[src/rtl/mvm_seq_ctrl_if.sv]
// Handshake bundle between the matrix-vector sequencer and its environment.
//   in_valid  / in_ready  : load-beat handshake (data goes straight to the datapath)
//   out_valid / out_ready : result-drain handshake (data is read from mem_y)
// master = environment side, slave = sequencer side.
interface mvm_seq_ctrl_if;
  logic in_valid;
  logic in_ready;
  logic out_valid;
  logic out_ready;

  modport master (output in_valid, output out_ready, input in_ready, input out_valid);
  modport slave  (input in_valid, input out_ready, output in_ready, output out_valid);
endinterface

[src/rtl/mvm_seq_ctrl.sv]
// Control sequencer for a KxK matrix times K-vector multiply.
// Loads A (K*K beats) and x (K beats), then walks rows issuing one MAC read
// per cycle, flushes the 3-cycle accumulate pipeline, writes y[row], and
// finally drains y through a valid/ready port.
// Ports:
//   clk, reset          : single clock, synchronous active-low reset
//   loadMatrix, loadVector, start : commands, sampled only in IDLE
//   hs (slave)          : in_valid/in_ready load handshake, out_valid/out_ready drain handshake
//   addr_a, addr_x, addr_y : memory addresses (A is row-major, addr_a = {row, col})
//   wr_en_a, wr_en_x, wr_en_y, clear_acc : datapath controls
//   done, err, busy     : status (done/err are 1-cycle pulses)
module mvm_seq_ctrl #(
  parameter int K    = 8,
  parameter int LOGK = 3
) (
  input  logic              clk,
  input  logic              reset,
  input  logic              loadMatrix,
  input  logic              loadVector,
  input  logic              start,
  mvm_seq_ctrl_if.slave     hs,
  output logic [2*LOGK-1:0] addr_a,
  output logic [LOGK-1:0]   addr_x,
  output logic [LOGK-1:0]   addr_y,
  output logic              wr_en_a,
  output logic              wr_en_x,
  output logic              wr_en_y,
  output logic              clear_acc,
  output logic              done,
  output logic              err,
  output logic              busy
);

  typedef enum logic [3:0] {
    IDLE     = 4'd0,
    LOAD_A   = 4'd1,
    LOAD_X   = 4'd2,
    MAC      = 4'd3,
    FLUSH1   = 4'd4,
    FLUSH2   = 4'd5,
    WRITE_Y  = 4'd6,
    DRAIN_RD = 4'd7,
    DRAIN    = 4'd8
  } state_t;

  localparam logic [2*LOGK-1:0] A_LAST = (2*LOGK)'(K*K-1);
  localparam logic [2*LOGK-1:0] A_ONE  = (2*LOGK)'(1);
  localparam logic [LOGK-1:0]   K_LAST = LOGK'(K-1);
  localparam logic [LOGK-1:0]   X_ONE  = LOGK'(1);

  state_t            state_r;
  logic [2*LOGK-1:0] addr_a_r;
  logic [LOGK-1:0]   addr_x_r;
  logic [LOGK-1:0]   addr_y_r;
  logic [LOGK-1:0]   row_r;
  logic              a_loaded_r;
  logic              x_loaded_r;
  logic              in_ready_r;
  logic              out_valid_r;
  logic              wr_en_y_r;
  logic              clear_acc_r;
  logic              done_r;
  logic              err_r;
  logic              busy_r;
  logic              beat_s;

  // in_ready_r is high only in LOAD_A/LOAD_X, so it also gates the write enables
  // and guarantees no load write once reset has taken effect.
  assign beat_s       = in_ready_r & hs.in_valid;
  assign wr_en_a      = beat_s & (state_r == LOAD_A);
  assign wr_en_x      = beat_s & (state_r == LOAD_X);
  assign hs.in_ready  = in_ready_r;
  assign hs.out_valid = out_valid_r;
  assign addr_a       = addr_a_r;
  assign addr_x       = addr_x_r;
  assign addr_y       = addr_y_r;
  assign wr_en_y      = wr_en_y_r;
  assign clear_acc    = clear_acc_r;
  assign done         = done_r;
  assign err          = err_r;
  assign busy         = busy_r;

  // Sequencer: state, addresses, load flags and all registered outputs.
  always_ff @(posedge clk) begin
    if (!reset) begin
      state_r     <= IDLE;
      addr_a_r    <= '0;
      addr_x_r    <= '0;
      addr_y_r    <= '0;
      row_r       <= '0;
      a_loaded_r  <= 1'b0;
      x_loaded_r  <= 1'b0;
      in_ready_r  <= 1'b0;
      out_valid_r <= 1'b0;
      wr_en_y_r   <= 1'b0;
      clear_acc_r <= 1'b0;
      done_r      <= 1'b0;
      err_r       <= 1'b0;
      busy_r      <= 1'b0;
    end else begin
      // Single-cycle pulses default low.
      clear_acc_r <= 1'b0;
      done_r      <= 1'b0;
      err_r       <= 1'b0;
      wr_en_y_r   <= 1'b0;
      case (state_r)
        IDLE: begin
          if (start) begin
            if (a_loaded_r && x_loaded_r) begin
              state_r     <= MAC;
              row_r       <= '0;
              addr_a_r    <= '0;
              addr_x_r    <= '0;
              clear_acc_r <= 1'b1;
              busy_r      <= 1'b1;
            end else begin
              err_r <= 1'b1;
            end
          end else if (loadMatrix) begin
            state_r    <= LOAD_A;
            a_loaded_r <= 1'b0;
            addr_a_r   <= '0;
            in_ready_r <= 1'b1;
            busy_r     <= 1'b1;
          end else if (loadVector) begin
            state_r    <= LOAD_X;
            x_loaded_r <= 1'b0;
            addr_x_r   <= '0;
            in_ready_r <= 1'b1;
            busy_r     <= 1'b1;
          end else begin
            state_r <= IDLE;
          end
        end
        LOAD_A: begin
          if (beat_s) begin
            if (addr_a_r == A_LAST) begin
              a_loaded_r <= 1'b1;
              addr_a_r   <= '0;
              in_ready_r <= 1'b0;
              busy_r     <= 1'b0;
              state_r    <= IDLE;
            end else begin
              addr_a_r <= addr_a_r + A_ONE;
            end
          end
        end
        LOAD_X: begin
          if (beat_s) begin
            if (addr_x_r == K_LAST) begin
              x_loaded_r <= 1'b1;
              addr_x_r   <= '0;
              in_ready_r <= 1'b0;
              busy_r     <= 1'b0;
              state_r    <= IDLE;
            end else begin
              addr_x_r <= addr_x_r + X_ONE;
            end
          end
        end
        MAC: begin
          // addr_x doubles as the column counter; addresses hold through the flush.
          if (addr_x_r == K_LAST) begin
            state_r <= FLUSH1;
          end else begin
            addr_a_r <= addr_a_r + A_ONE;
            addr_x_r <= addr_x_r + X_ONE;
          end
        end
        FLUSH1: state_r <= FLUSH2;
        FLUSH2: begin
          state_r   <= WRITE_Y;
          wr_en_y_r <= 1'b1;
          addr_y_r  <= row_r;
        end
        WRITE_Y: begin
          if (row_r == K_LAST) begin
            addr_y_r <= '0;
            state_r  <= DRAIN_RD;
          end else begin
            row_r       <= row_r + X_ONE;
            addr_a_r    <= {row_r + X_ONE, {LOGK{1'b0}}};
            addr_x_r    <= '0;
            clear_acc_r <= 1'b1;
            state_r     <= MAC;
          end
        end
        DRAIN_RD: begin
          // One cycle for the synchronous y read before presenting it.
          state_r     <= DRAIN;
          out_valid_r <= 1'b1;
        end
        DRAIN: begin
          if (hs.out_ready) begin
            out_valid_r <= 1'b0;
            if (addr_y_r == K_LAST) begin
              addr_y_r <= '0;
              done_r   <= 1'b1;
              busy_r   <= 1'b0;
              state_r  <= IDLE;
            end else begin
              addr_y_r <= addr_y_r + X_ONE;
              state_r  <= DRAIN_RD;
            end
          end
        end
        default: begin
          state_r     <= IDLE;
          in_ready_r  <= 1'b0;
          out_valid_r <= 1'b0;
          busy_r      <= 1'b0;
        end
      endcase
    end
  end

endmodule

[src/flat_wrapper.sv]
// flat-port wrapper written by rule: the top's interface ports become plain ports
module mvm_seq_ctrl_flat 
#(
  parameter int K    = 8,
  parameter int LOGK = 3
)
  (clk, reset, loadMatrix, loadVector, start, addr_a, addr_x, addr_y, wr_en_a, wr_en_x, wr_en_y, clear_acc, done, err, busy, hs_in_valid, hs_out_ready, hs_in_ready, hs_out_valid);
  mvm_seq_ctrl_if hs_i ();
  input  logic clk;
  input  logic reset;
  input  logic loadMatrix;
  input  logic loadVector;
  input  logic start;
  output logic [2*LOGK-1:0] addr_a;
  output logic [LOGK-1:0] addr_x;
  output logic [LOGK-1:0] addr_y;
  output logic wr_en_a;
  output logic wr_en_x;
  output logic wr_en_y;
  output logic clear_acc;
  output logic done;
  output logic err;
  output logic busy;
  input wire logic [$bits(hs_i.in_valid)-1:0] hs_in_valid;
  input wire logic [$bits(hs_i.out_ready)-1:0] hs_out_ready;
  output wire logic [$bits(hs_i.in_ready)-1:0] hs_in_ready;
  output wire logic [$bits(hs_i.out_valid)-1:0] hs_out_valid;
  assign hs_i.in_valid = hs_in_valid;
  assign hs_i.out_ready = hs_out_ready;
  assign hs_in_ready = hs_i.in_ready;
  assign hs_out_valid = hs_i.out_valid;
  mvm_seq_ctrl #(.K(K), .LOGK(LOGK)) u_core (.clk(clk), .reset(reset), .loadMatrix(loadMatrix), .loadVector(loadVector), .start(start), .hs(hs_i), .addr_a(addr_a), .addr_x(addr_x), .addr_y(addr_y), .wr_en_a(wr_en_a), .wr_en_x(wr_en_x), .wr_en_y(wr_en_y), .clear_acc(clear_acc), .done(done), .err(err), .busy(busy));
endmodule
[config.mk]
export PLATFORM = ihp-sg13g2
export DESIGN_NAME = mvm_seq_ctrl_flat
export DESIGN_NICKNAME = d
export VERILOG_FILES = /design/src/rtl/mvm_seq_ctrl_if.sv /design/src/rtl/mvm_seq_ctrl.sv /design/src/flat_wrapper.sv
export SDC_FILE = /design/constraint.sdc
export NUM_CORES = 1
export LEC_CHECK = 0
export BUFFER_PORTS_ARGS = -buffer_cell sg13g2_buf_2
export CORE_AREA = 20 20 123 126
export CTS_CLUSTER_DIAMETER = 50
export CTS_CLUSTER_SIZE = 8
export DETAILED_ROUTE_END_ITERATION = 10
export DIE_AREA = 0 0 143 146
export GPL_TIMING_DRIVEN = 0
export PLACE_DENSITY = 0.56
export SYNTH_ARGS = -nofsm -noshare
export SYNTH_HDL_FRONTEND = slang
export SYNTH_SLANG_ARGS = --single-unit
[constraint.sdc]
create_clock -name clk -period 2.25 [get_ports clk]
set_input_delay 0.225 -clock clk [delete_from_list [all_inputs] [get_ports clk]]
set_output_delay 0.225 -clock clk [all_outputs]
set_load 0.1 [all_outputs]
# Word level (Yosys, flattened, before mapping)

Index checks and enable logic that the tools add are counted.

Bits in registers: 28
Bits of input ports: 7
Output and inout port bits: 21
Logic and storage cells: 151

$add $sub $neg: 4
Bitwise logic cells: 6
Eq/ne operators: 34
Muxes and demuxes: 70
Reduce and logical (&&, ||, !) cells: 23

Operators with widths:

| operator                                      | number |
|---|---|
| two-way mux 3 bit                             | 15 |
| two-way mux 6 bit                             | 7 |
| two-way mux 4 bit                             | 9 |
| case mux 4 bit (9 select lines)               | 1 |
| two-way mux 1 bit                             | 27 |
| case mux 6 bit (4 select lines)               | 1 |
| AND reduction 7 bit                           | 3 |
| != test 2 bit, second input constant          | 10 |
| == test 4 x 3 -> 1 bit, second input constant | 4 |
| != test 2 x 1 -> 1 bit, second input constant | 6 |
| != test 3 bit, second input constant          | 4 |
| case mux 3 bit (4 select lines)               | 1 |
| AND reduction 6 bit                           | 2 |
| adder 3 x 1 -> 3 bit, second input constant   | 3 |
| == test 3 bit, second input constant          | 3 |
| case mux 3 bit (3 select lines)               | 1 |
| AND reduction 3 bit                           | 3 |
| AND reduction 9 bit                           | 1 |
| == test 4 x 2 -> 1 bit, second input constant | 2 |
| nonzero test 4 bit                            | 2 |
| OR reduction 7 bit                            | 1 |
| adder 6 x 1 -> 6 bit, second input constant   | 1 |
| == test 6 bit, second input constant          | 1 |
| case mux 1 bit (2 select lines)               | 3 |
| other kinds (20)                              | 26 |

# Longest topological paths before layout

Gate-level depths: netlist (run 1).

Depth in word-level cells: 4
Gate-level depth with buffers: 7
Gate-level depth less buffers: 5

# Worst setup path after synthesis (run 1)

Ideal clock, no wire load.

Path kind: register to register
Start point: reg u_core.addr_a_r[0], in the netlist u_core.addr_a[0]
End point: reg u_core.in_ready_r, in the netlist u_core.hs.in_ready
Arrival: 1,469 ps
Data required time: 2,130 ps
Path buffers: 0
Setup slack: 661 ps
Setup time: 120 ps
Period minus slack after synthesis: 1,589 ps
Stages on the path, launching flop included: 6
Cells stage by stage: dfrbpq_1 and4_2 nand4_1 a22oi_1 a21o_1 and4_1

Cells in the longest elaborated chain, start to end: 3

RTL lines:

| what                          | RTL line            | text |
|---|---|---|
| start, declared               | mvm_seq_ctrl.sv:52  | `logic [2*LOGK-1:0] addr_a_r;` |
| start signal, assigned        | mvm_seq_ctrl.sv:144 | `addr_a_r <= addr_a_r + A_ONE;` |
| start signal, assigned        | mvm_seq_ctrl.sv:166 | `addr_a_r <= addr_a_r + A_ONE;` |
| start signal, assigned        | mvm_seq_ctrl.sv:182 | `addr_a_r <= {row_r + X_ONE, {LOGK{1'b0}}};` |
| == test 6 bit                 | mvm_seq_ctrl.sv:137 | `if (addr_a_r == A_LAST) begin` |
| != test 2 bit (no line)       | --                  |  |
| AND reduction 7 bit (no line) | --                  |  |
| end signal, assigned          | mvm_seq_ctrl.sv:129 | `in_ready_r <= 1'b1;` |
| end signal, assigned          | mvm_seq_ctrl.sv:140 | `in_ready_r <= 1'b0;` |
| end signal, assigned          | mvm_seq_ctrl.sv:153 | `in_ready_r <= 1'b0;` |
| end, declared                 | mvm_seq_ctrl.sv:58  | `logic in_ready_r;` |

Every way passes these cells.
A chain may end at the register's enable or synchronous reset.

# Worst setup path after layout (run 1)

Start point: reg u_core.state_r[0]
End point: reg u_core.addr_a_r[0], in the netlist u_core.addr_a[0]

Cells in the longest elaborated chain, start to end: 3
Elaborated cells on any way between the ends: 12
Classes of those cells: eq/ne (8); mux (1); reduce/logical (3)

RTL lines:

| what                                                 | RTL line            | text |
|---|---|---|
| start, declared                                      | mvm_seq_ctrl.sv:51  | `state_t state_r;` |
| start signal, assigned                               | mvm_seq_ctrl.sv:86  | `state_r <= IDLE;` |
| start signal, assigned                               | mvm_seq_ctrl.sv:110 | `state_r <= MAC;` |
| start signal, assigned                               | mvm_seq_ctrl.sv:120 | `state_r <= LOAD_A;` |
| == test 4 x 2 -> 1 bit (tied with other cells)       | mvm_seq_ctrl.sv:106 | `case (state_r)` |
| nonzero test 4 bit (no line) (tied with other cells) | --                  |  |
| AND reduction 6 bit (no line)                        | --                  |  |

Parallel ways exist; a longest one is shown, timed or not.

==> impl_metrics.env, run 1 <==
export IMPL_clockPowerShare=0.107
export IMPL_swShare=0.3520
export IMPL_syn_area_per_cell_um2=13.94
export IMPL_cts_tree="done"
export IMPL_drtIter0Drc=135
export IMPL_seqPwrFrac=0.453
export IMPL_num_vias=2044
export IMPL_finalCriticalPeriod_ns=1.523
export IMPL_grt_antenna_before_repair=0
export IMPL_ys_ff_latch=28
export IMPL_clock_skew_ns=0.005539
export IMPL_critPathCaptureType="register"
export IMPL_min_period_over_period=0.6767
export IMPL_grt_pass1_vias=2087
export IMPL_status="complete, no violations"
export IMPL_cts_setup_buffers=0
export IMPL_ir_worst_vdd_uv=6051
export IMPL_max_slew_margin_rel=0.8174
export IMPL_rr_endpoint="u_core.addr_a[0]"
export IMPL_cts_buffer_depth=2
export IMPL_timing_hold_violations_final=0
export IMPL_area_growth_pct=15.98
export IMPL_reg2reg_depth=9
export IMPL_combPwrFrac=0.440
export IMPL_viasPerCell=6.251
export IMPL_grt_start_max_net_pins=9
export IMPL_fin_nets=336
export IMPL_fin_tns_setup_ns=0
export IMPL_wl_per_cell_um=24.47
export IMPL_start_util=0.3444
export IMPL_synth_yosys_seq_area_share=0.3799
export IMPL_max_freq_mhz=656.8
export IMPL_r2r_slack_ns=0.73
export IMPL_cap_violations=0
export IMPL_syn_inst=259
export IMPL_die_y_um=146
export IMPL_layout_commonest_cell="buf_2"
export IMPL_firstDrtPassIters=4
export IMPL_rsz0062_at_grt="no"
export IMPL_clkTransAtPathRegs_ns=0.05
export IMPL_cts_resized=0
export IMPL_final_fill_count=703
export IMPL_wl_mm=8.002
export IMPL_rows=27
export IMPL_core_area_um2=10480
export IMPL_port_buffers=26
export IMPL_dp_hpwl_mm=6.358
export IMPL_gp_congestion=0.4808
export IMPL_worstSetupEndpoint="u_core.addr_a[0]"
export IMPL_grt_pass1_wl_mm=12.57
export IMPL_yosysTopAreaCell="dfrbpq_1"
export IMPL_ant_nets=0
export IMPL_cts_htree_levels=2
export IMPL_p_per_area_nw_per_um2=410.4
export IMPL_n_antenna_cell=0
export IMPL_cts_made_buffers=5
export IMPL_drcViolationCount=0
export IMPL_r2r_start="u_core.state_r[0]"
export IMPL_die_area_um2=20880
export IMPL_final_cell_mix="buf_2 (30), dfrbpq_1 (28), tiehi (28)"
export IMPL_taps=0
export IMPL_yosysWarnings=1
export IMPL_cellLeakagePower_nw=403.3
export IMPL_gr_usage_all_layers=0.05278
export IMPL_die_w_um=143
export IMPL_grt_ovfl_total=0
export IMPL_cp_start_kind="register"
export IMPL_finalSetupViolCount=0
export IMPL_synth_distinct_cells=32
export IMPL_switchingPower_mw=0.6049
export IMPL_whs_ns=0.1986
export IMPL_ios=28
export IMPL_max_slew_worst_pin_slew_ns=0.4577
export IMPL_cts_hold_buffers_added=0
export IMPL_yosysTopAreaCellShare=0.3799
export IMPL_cts_sinks=28
export IMPL_critPathKind="register to register"
export IMPL_syn_cell_area_um2=3611
export IMPL_p_int_mw=1.113
export IMPL_hold_path_class="input port to register"
export IMPL_critPathLaunch="u_core.state_r[0]"
export IMPL_drive_above_1_share=0.1346
export IMPL_critPathArrivalTime_ns=1.60
export IMPL_clock_latency_ns=0.20
export IMPL_cp_required_ns=2.32
export IMPL_drv_fanout=0
export IMPL_cp_max_fo=8
export IMPL_synth_area_top_cells="dfrbpq_1 (38%), o21ai_1 (5.5%), a21oi_1 (4.8%), nor2_1 (4.4%), nand2_1 (4.0%)"
export IMPL_cts_root_buf="buf_4"
export IMPL_finalMaxSlewViolations=0
final cells by class:
class	count	area (um2)	area share
Multi-Input combinational cell	208	2034	0.4857
Sequential cell	28	1372	0.3276
Timing Repair Buffer	36	308.4	0.07366
Tie cell	28	203.2	0.04853
Buffer	14	154.2	0.03683
Clock buffer	5	72.58	0.01733
Inverter	8	43.55	0.01040
power by group through the flow:
stage	combinational, mW	clock (mW)	sequential (mW)
2_1_floorplan	0.494	0	0.872
3_3_place_gp	0.742	0	0.787
3_5_place_dp	0.753	0	0.789
4_1_cts	0.756	0.194	0.778
5_1_grt	0.821	0.208	0.782
6_report	0.756	0.185	0.778
layer usage:
layer	global-route usage	vias up	wire [um]
Metal1	-	1062	-
Metal4	0.003059	0	403
Metal3	0.09042	59	3686
Metal5	0	-	0
Metal2	0.1206	923	3912
flip-flops by register name, indices dropped and copies added (netlist names):
name / count
u_core.addr_a: 6
u_core.clear_acc: 1
u_core.hs.in_ready: 1
u_core.a_loaded_r: 1
u_core.x_loaded_r: 1
u_core.hs.out_valid: 1
u_core.wr_en_y: 1
u_core.row_r: 3
u_core.err: 1
u_core.state_r: 4
u_core.addr_y: 3
u_core.done: 1
u_core.addr_x: 3
u_core.busy: 1
synthesized netlist by cell type:
cell type,count
nor2b_1,12
nor3_1,14
nor4_1,5
nand2_1,20
buf_8,1
nand2b_1,9
dfrbpq_1,28
a21oi_1,19
nand3b_1,6
nor4_2,1
nand3_1,12
a21o_1,8
and4_2,1
nor2_1,22
and2_1,14
and3_1,5
buf_4,4
and4_1,2
a22oi_1,6
or4_1,2
buf_1,5
a221oi_1,6
o21ai_1,22
xor2_1,1
nor2b_2,2
tiehi,1
or2_1,3
xnor2_1,1
buf_2,4
mux2_1,2
inv_1,8
nand4_1,13
worst min-delay path by stage:
stage,start,endpoint,slack (ns),depth (start not counted)
final,hs_out_ready,u_core.done,0.20,3
after floorplan,u_core.a_loaded_r,u_core.a_loaded_r,0.29,2
after detailed placement,u_core.hs.out_valid,u_core.hs.out_valid,0.30,2
after global routing,hs_out_ready,u_core.done,0.19,3
after global placement,u_core.hs.out_valid,u_core.hs.out_valid,0.30,2
after CTS,hs_out_ready,u_core.done,0.19,3
critical path, cell delays in order, from the launching register on:
cell and delay (ns):
dfrbpq_1 0.18, buf_4 0.11, buf_4 0.10, buf_1 0.16, buf_1 0.14, buf_1 0.19
nand2_1 0.19, nor2_1 0.12, nand3_1 0.10, a21oi_1 0.10
kinds of logic after synthesis:
kind of cell,Yosys count,share of synthesized area
and+or+nand+nor,143,0.3719
AOI/OAI and AO/OA,61,0.1733
DFF,28,0.3799
buffers and inverters,22,0.05478
xor gates and xnor gates,2,0.008041
muxes,2,0.01005
other,1,0.002010
metrics by stage:
step / setup WS, ns / util / power, mW / instances / instance area (um2)
after detailed placement: 0.7293 / 0.3925 / 1.542 / 322 / 4115
after CTS: 0.7038 / 0.3994 / 1.728 / 327 / 4188
after global routing: 0.5857 / 0.3994 / 1.812 / 327 / 4188
after global placement: 0.7655 / 0.3856 / 1.529 / 312 / 4042
final: 0.7275 / 0.3994 / 1.719 / 327 / 4188
after floorplan: 0.6606 / - / 1.366 / 286 / 3807
No activity file was read; power rests on OpenSTA's default activity.
==> run 2: changes to the inputs <==
ABC_AREA = 1   (was not set)
CORE_AREA = 20 20 117 120   (was 20 20 123 126)
DIE_AREA = 0 0 137 140   (was 0 0 143 146)
PLACE_DENSITY = 0.58   (was 0.56)
clock period = 1.3 ns   (was 2.25 ns; I/O delays follow)
==> run 2 against run 1 <==
  * Largest power group is now combinational logic
  * Non-clock buffer count increased by 7
  * Cell count increased by 1.5%
  * Flip-flop and latch count unchanged
  * Fmax increased by 21%
  * Core utilization increased by 4.1 points
  * Design area decreased by 4.1%
  * Worst setup slack got worse by 0.69 ns
==> impl_metrics.env, run 2 <==
export IMPL_status="complete, no violations"
export IMPL_drv_fanout=0
export IMPL_cts_root_buf="buf_4"
export IMPL_crit_slowest_cell="dfrbpq_2"
export IMPL_min_period_over_period=0.9719
export IMPL_cts_htree_levels=2
export IMPL_stdcell_count=332
export IMPL_fin_nets=338
export IMPL_max_slew_margin_rel=0.9126
export IMPL_synthTopCellsByCount="nor2_1 (44), nand2_1 (42), dfrbpq_1 (28)"
export IMPL_largest_reg_flops=6
export IMPL_final_cell_mix="nor2_1 (41), nand2_1 (39), buf_1 (29)"
export IMPL_area_growth_pct=26.30
export IMPL_num_vias=1699
export IMPL_rows=25
export IMPL_cp_start_kind="register"
export IMPL_drcViolationCount=0
export IMPL_cts_sinks=28
export IMPL_cp_max_fo=5
export IMPL_syn_cell_area_um2=3181
export IMPL_drtIter0Drc=73
export IMPL_metal4WireLength_um=101
export IMPL_crit_path_frequent_cell="nand2_2"
export IMPL_cp_top_family="simple AND/OR/NAND/NOR gates"
export IMPL_finalCriticalPeriod_ns=1.263
export IMPL_cap_violations=0
export IMPL_path_buf_inv=0
export IMPL_max_freq_mhz=791.5
export IMPL_critPathCaptureType="register"
export IMPL_cts_made_buffers=5
export IMPL_drive_above_1_share=0.2319
export IMPL_dp_hpwl_mm=4.969
export IMPL_layout_commonest_cell="nor2_1"
export IMPL_hold_path_class="input port to register"
export IMPL_total_power_mw=3.144
export IMPL_synth_area_top_cells="dfrbpq_1 (43%), nor2_1 (10%), nand2_1 (9.6%), a21oi_1 (7.1%), inv_1 (3.6%)"
export IMPL_p_per_area_nw_per_um2=782.5
export IMPL_clock_skew_ns=0.002235
export IMPL_viasPerCell=5.117
export IMPL_finalSetupViolCount=0
export IMPL_cp_required_ns=1.38
export IMPL_wl_mm=6.282
export IMPL_multiInputGateArea_um2=1687
export IMPL_yosysTopAreaCellShare=0.4313
export IMPL_clock_latency_ns=0.19
export IMPL_critPathKind="register to register"
export IMPL_cts_hold_buffers_added=0
export IMPL_critPathArrivalTime_ns=1.34
export IMPL_wl_per_cell_um=18.92
export IMPL_syn_area_per_cell_um2=13.04
export IMPL_wl_metal3_mm=2.869
export IMPL_port_buffers=27
export IMPL_rsz0062_at_grt="yes"
export IMPL_cts_buffer_depth=2
export IMPL_ir_worst_vdd_uv=10970
export IMPL_ant_nets=0
export IMPL_metal2_length_mm=3.311
export IMPL_die_area_um2=19180
export IMPL_n_antenna_cell=0
export IMPL_core_area_um2=9117
export IMPL_die_w_um=137
export IMPL_die_y_um=140
export IMPL_dp_cells=301
export IMPL_seq_area_um2=1384
export IMPL_place_area_um2=3663
export IMPL_syn_inst=244
export IMPL_taps=0
export IMPL_grt_pass1_wl_mm=9.892
export IMPL_grt_pass1_vias=1708
export IMPL_gr_usage_all_layers=0.04526
export IMPL_start_util=0.3489
export IMPL_yosysTopAreaCell="dfrbpq_1"
export IMPL_final_area_um2=4017
export IMPL_fin_tns_setup_ns=0
export IMPL_max_slew_worst_pin_slew_ns=0.2192
export IMPL_grt_ovfl_total=0
export IMPL_yosysMostFrequentCell="nor2_1"
export IMPL_top_layer="Metal4"
export IMPL_ys_ff_latch=28
export IMPL_gp_congestion=0.4944
export IMPL_final_fill_count=604
export IMPL_grt_start_max_net_pins=9
export IMPL_slowest_delay_ns=0.21
export IMPL_cellLeakagePower_nw=329.2
export IMPL_timing_hold_violations_final=0
export IMPL_clkTransAtPathRegs_ns=0.05
export IMPL_grt_antenna_before_repair=0
export IMPL_finalMaxSlewViolations=0
export IMPL_synth_yosys_seq_area_share=0.4313
export IMPL_yosysWarnings=1
export IMPL_whs_ns=0.09933
export IMPL_crit_chain="nand3_1, nor2_2, nand3_1, nand2_2, nand2_2, nor2_2, nand2_2, nand2_2, nor2b_1"
export IMPL_synth_distinct_cells=24
export IMPL_firstDrtPassIters=5
export IMPL_ios=28
export IMPL_cts_tree="done"
export IMPL_synth_main_ff_cell="dfrbpq_1"
==> run 2: cell count changes in the layout (fill, tap and decap cells not counted), moves of 10 or more <==
cell,before,now
nand4_1,13,1
o21ai_1,22,12
nand2_2,0,11
and2_1,14,0
nand2_1,20,39
inv_1,8,19
buf_1,15,29
nor2_1,22,41
==> run 2: path summary, 6_finish.rpt <==
| kind | start | end | slack, ns | cells after the start |
|---|---|---|---|---|
| worst min-delay path | reset | u_core.addr_y[0] | 0.1 | 3 |
| worst min register to register | u_core.hs.in_ready | u_core.hs.in_ready | 0.30 | 2 |
| worst max-delay path | u_core.addr_a[0] | u_core.state_r[0] | 0.04 | 9 |
| worst max register to register | u_core.addr_a[0] | u_core.state_r[0] | 0.04 | 9 |
==> run 2: kinds of logic (layout without fill, tap and decap cells) <==
kind of cell	count (synthesis)	count (layout)	share of synthesized area
buffers and inverters	26	87	0.05477
AOI/OAI and AO/OA	40	40	0.1158
and+or+nand+nor	149	149	0.3959
other	1	28	0.002282
DFF	28	28	0.4313
==> run 2: what timing repair did <==
item / in CTS / in global routing
gates resized for setup: 4 / 14
endpoints found under the setup margin: 19 / 18
pin swaps: 1 / 14
setup buffers: 1 / 22
cloned: 0 / 0
==> run 2: area by class of cell <==
| cell class | instances | area share |
|---|---|---|
| tie cells | 28 | 0.05059 |
| multi-input cells | 189 | 0.4201 |
| clock buffers | 8 | 0.02349 |
| inverters | 22 | 0.03207 |
| repair buffers | 53 | 0.1161 |
| flip-flops and latches | 28 | 0.3446 |
| plain buffers | 4 | 0.01310 |
==> run 2: routing by layer <==
metal,global-route usage,vias to the layer above
Metal1,-,959
Metal2,0.1081,724
Metal3,0.07685,16
Metal4,0,0
Metal5,0,-
==> run 2: where the power goes <==
group          switching (mW)  internal, mW
Sequential             0.0602          1.31
Combinational           0.881         0.533
Clock                   0.188         0.168
==> run 2: metrics by stage <==
step | util | setup slack [ns]
floorplan | - | 0.0002531
global placement | 0.3994 | -0.03073
detailed placement | 0.4018 | -0.09835
CTS | 0.4165 | 0.006957
global route | 0.4406 | -0.04414
finish | 0.4406 | 0.03652
==> run 2: tightest hold or removal path, stage by stage <==
cell,delay [ns]
buf_2,0.07
o21ai_1,0.04
a21oi_1,0.03
==> run 3: changes to the inputs <==
GPL_TIMING_DRIVEN = not set   (was 0)
PLACE_DENSITY = 0.56   (was 0.58)
clock period = 1.17 ns   (was 1.3 ns; I/O delays follow)
==> run 3 against run 2 <==
  * The run now ends with setup timing unresolved
  * Via count increased by 4.8%
  * Combinational power increased by 19%
  * Core utilization is 2.5 points higher
  * Global-route usage rose by 0.18 points
  * Clock skew rose by 0.0049 ns
  * First-iteration DRC count is 16% lower
  * Register-to-register slack got worse by 0.06 ns
  * Routed wire length is 4.8% higher
==> impl_metrics.env, run 3 (synthesis gave the netlist of run 2 again) <==
export IMPL_status="finished with violations"
export IMPL_violations="setup timing"
export IMPL_cp_required_ns=1.26
export IMPL_cp_top_family="simple AND/OR/NAND/NOR gates"
export IMPL_rsz0062_at_grt="yes"
export IMPL_ant_nets=0
export IMPL_cts_sinks=28
export IMPL_cts_buffer_depth=2
export IMPL_timing_hold_violations_final=0
export IMPL_taps=0
export IMPL_grt_ovfl_total=0
export IMPL_cts_hold_buffers_added=0
export IMPL_path_buf_inv=3
export IMPL_rows=25
export IMPL_drv_fanout=0
export IMPL_port_buffers=27
export IMPL_fin_nets=359
export IMPL_grt_pass1_vias=1756
export IMPL_pre_cts_ws_ns=0.02345
export IMPL_hold_path_class="input port to register"
export IMPL_drcViolationCount=0
export IMPL_area_growth_pct=33.49
export IMPL_slowest_delay_ns=0.21
export IMPL_gp_congestion=0.4988
export IMPL_critPathArrivalTime_ns=1.28
export IMPL_whs_ns=0.08066
export IMPL_die_y_um=140
export IMPL_ir_worst_vdd_uv=6902
export IMPL_largest_reg_flops=6
export IMPL_p_per_area_nw_per_um2=847.9
export IMPL_die_area_um2=19180
export IMPL_critPathLaunch="u_core.state_r[2]"
export IMPL_cellLeakagePower_nw=316.4
export IMPL_r2r_start="u_core.state_r[2]"
export IMPL_grt_start_max_net_pins=9
export IMPL_cts_made_buffers=5
export IMPL_start_util=0.3489
export IMPL_cap_violations=0
export IMPL_firstDrtPassIters=4
export IMPL_stdcell_count=353
export IMPL_final_cell_mix="buf_1 (40), nor2_1 (37), nand2_1 (36), buf_2 (36), tiehi (28)"
export IMPL_cts_tree="done"
export IMPL_num_vias=1780
export IMPL_max_slew_margin_rel=0.9137
export IMPL_wl_per_cell_um=18.65
export IMPL_cp_start_kind="register"
export IMPL_finalSetupViolCount=2
export IMPL_grt_antenna_before_repair=0
export IMPL_timing_final_ws_setup_ns=-0.02342
export IMPL_clkTransAtPathRegs_ns=0.06
export IMPL_fin_tns_setup_ns=-0.02603
export IMPL_crit_chain="nor2_2, buf_2, nand2_2, nor2_2, buf_2, nand2_2, nand2_2, nor2_2, buf_1, o21ai_1, nor2_1"
export IMPL_finalCriticalPeriod_ns=1.193
export IMPL_critPathCaptureType="register"
export IMPL_max_freq_mhz=837.9
export IMPL_hp_start="hs_out_ready"
export IMPL_dp_hpwl_mm=5.239
export IMPL_min_period_over_period=1.020
export IMPL_cts_root_buf="buf_4"
export IMPL_drtIter0Drc=61
export IMPL_gr_usage_all_layers=0.04704
export IMPL_wl_mm=6.584
export IMPL_die_w_um=137
export IMPL_drive_above_1_share=0.3003
export IMPL_final_area_um2=4246
export IMPL_finalMaxSlewViolations=0
export IMPL_grt_pass1_wl_mm=10.25
export IMPL_dp_cells=328
export IMPL_ios=28
export IMPL_clock_skew_ns=0.007100
export IMPL_crit_slowest_cell="dfrbpq_2"
export IMPL_viasPerCell=5.042
export IMPL_max_slew_worst_pin_slew_ns=0.2163
export IMPL_layout_commonest_cell="buf_1"
export IMPL_core_area_um2=9117
export IMPL_cts_htree_levels=2
export IMPL_cp_max_fo=5
export IMPL_n_antenna_cell=0
export IMPL_place_area_um2=3881
export IMPL_clock_latency_ns=0.20
export IMPL_critPathKind="register to register"
run 3: changes by cell type in the layout (fill, tap and decap cells not counted), moves of 2 or more:
cell / before / now
a21oi_1: 24 / 22
a21oi_2: 1 / 3
buf_1: 29 / 40
buf_2: 27 / 36
dfrbpq_1: 21 / 14
dfrbpq_2: 7 / 14
inv_1: 19 / 17
inv_2: 2 / 5
nand2_1: 39 / 36
nand2_2: 11 / 14
nor2_1: 41 / 37
nor2_2: 8 / 12
run 3: worst paths after layout:
kind / end / slack [ns] / cells past startpoint
setup / recovery: u_core.state_r[1] / -0.02 / 11
hold / removal: u_core.done / 0.08 / 3
setup reg to reg: u_core.state_r[1] / -0.02 / 11
hold reg to reg: u_core.hs.in_ready / 0.30 / 2
run 3: tightest hold or removal path, delay by kind of cell:
family / cells / cell delay [ns]
simple gates: 1 / 0.04
buf+inv: 2 / 0.10
run 3: metrics by stage:
step | util | total power [mW]
after global routing | 0.4657 | 3.796
final | 0.4657 | 3.600
after CTS | 0.4380 | 3.407
after detailed placement | 0.4257 | 2.989
after floorplan | - | 2.615
after global placement | 0.4257 | 2.998
run 3: area by class of cell:
type                            instances  area (um2)
Clock buffer                            8       94.35
Fill cell                             595        4872
Inverter                               22       128.8
Multi-Input combinational cell        189        1727
Sequential cell                        28        1397
Tie cell                               28       203.2
Timing Repair Buffer                   78       694.9
run 3: what timing repair did:
item | CTS | global route
resized for setup | 2 | 36
setup buffers | 1 | 16
pin swaps | 2 | 11
setup endpoints to repair | 5 | 24
run 3: metal layers:
layer,track usage,wire (um),part of all wire,up-vias
Metal3,0.07956,2984,0.45,11
Metal1,-,-,-,998
Metal4,0,79,0.012,0
Metal5,0,0,0,-
Metal2,0.1128,3520,0.53,771
run 3: power breakdown:
| part | total [mW] | switching [mW] | internal (mW) |
|---|---|---|---|
| Sequential | 1.51 | 0.0489 | 1.46 |
| Clock | 0.408 | 0.221 | 0.187 |
| Combinational | 1.68 | 1.05 | 0.631 |
| Total | 3.60 | 1.32 | 2.28 |
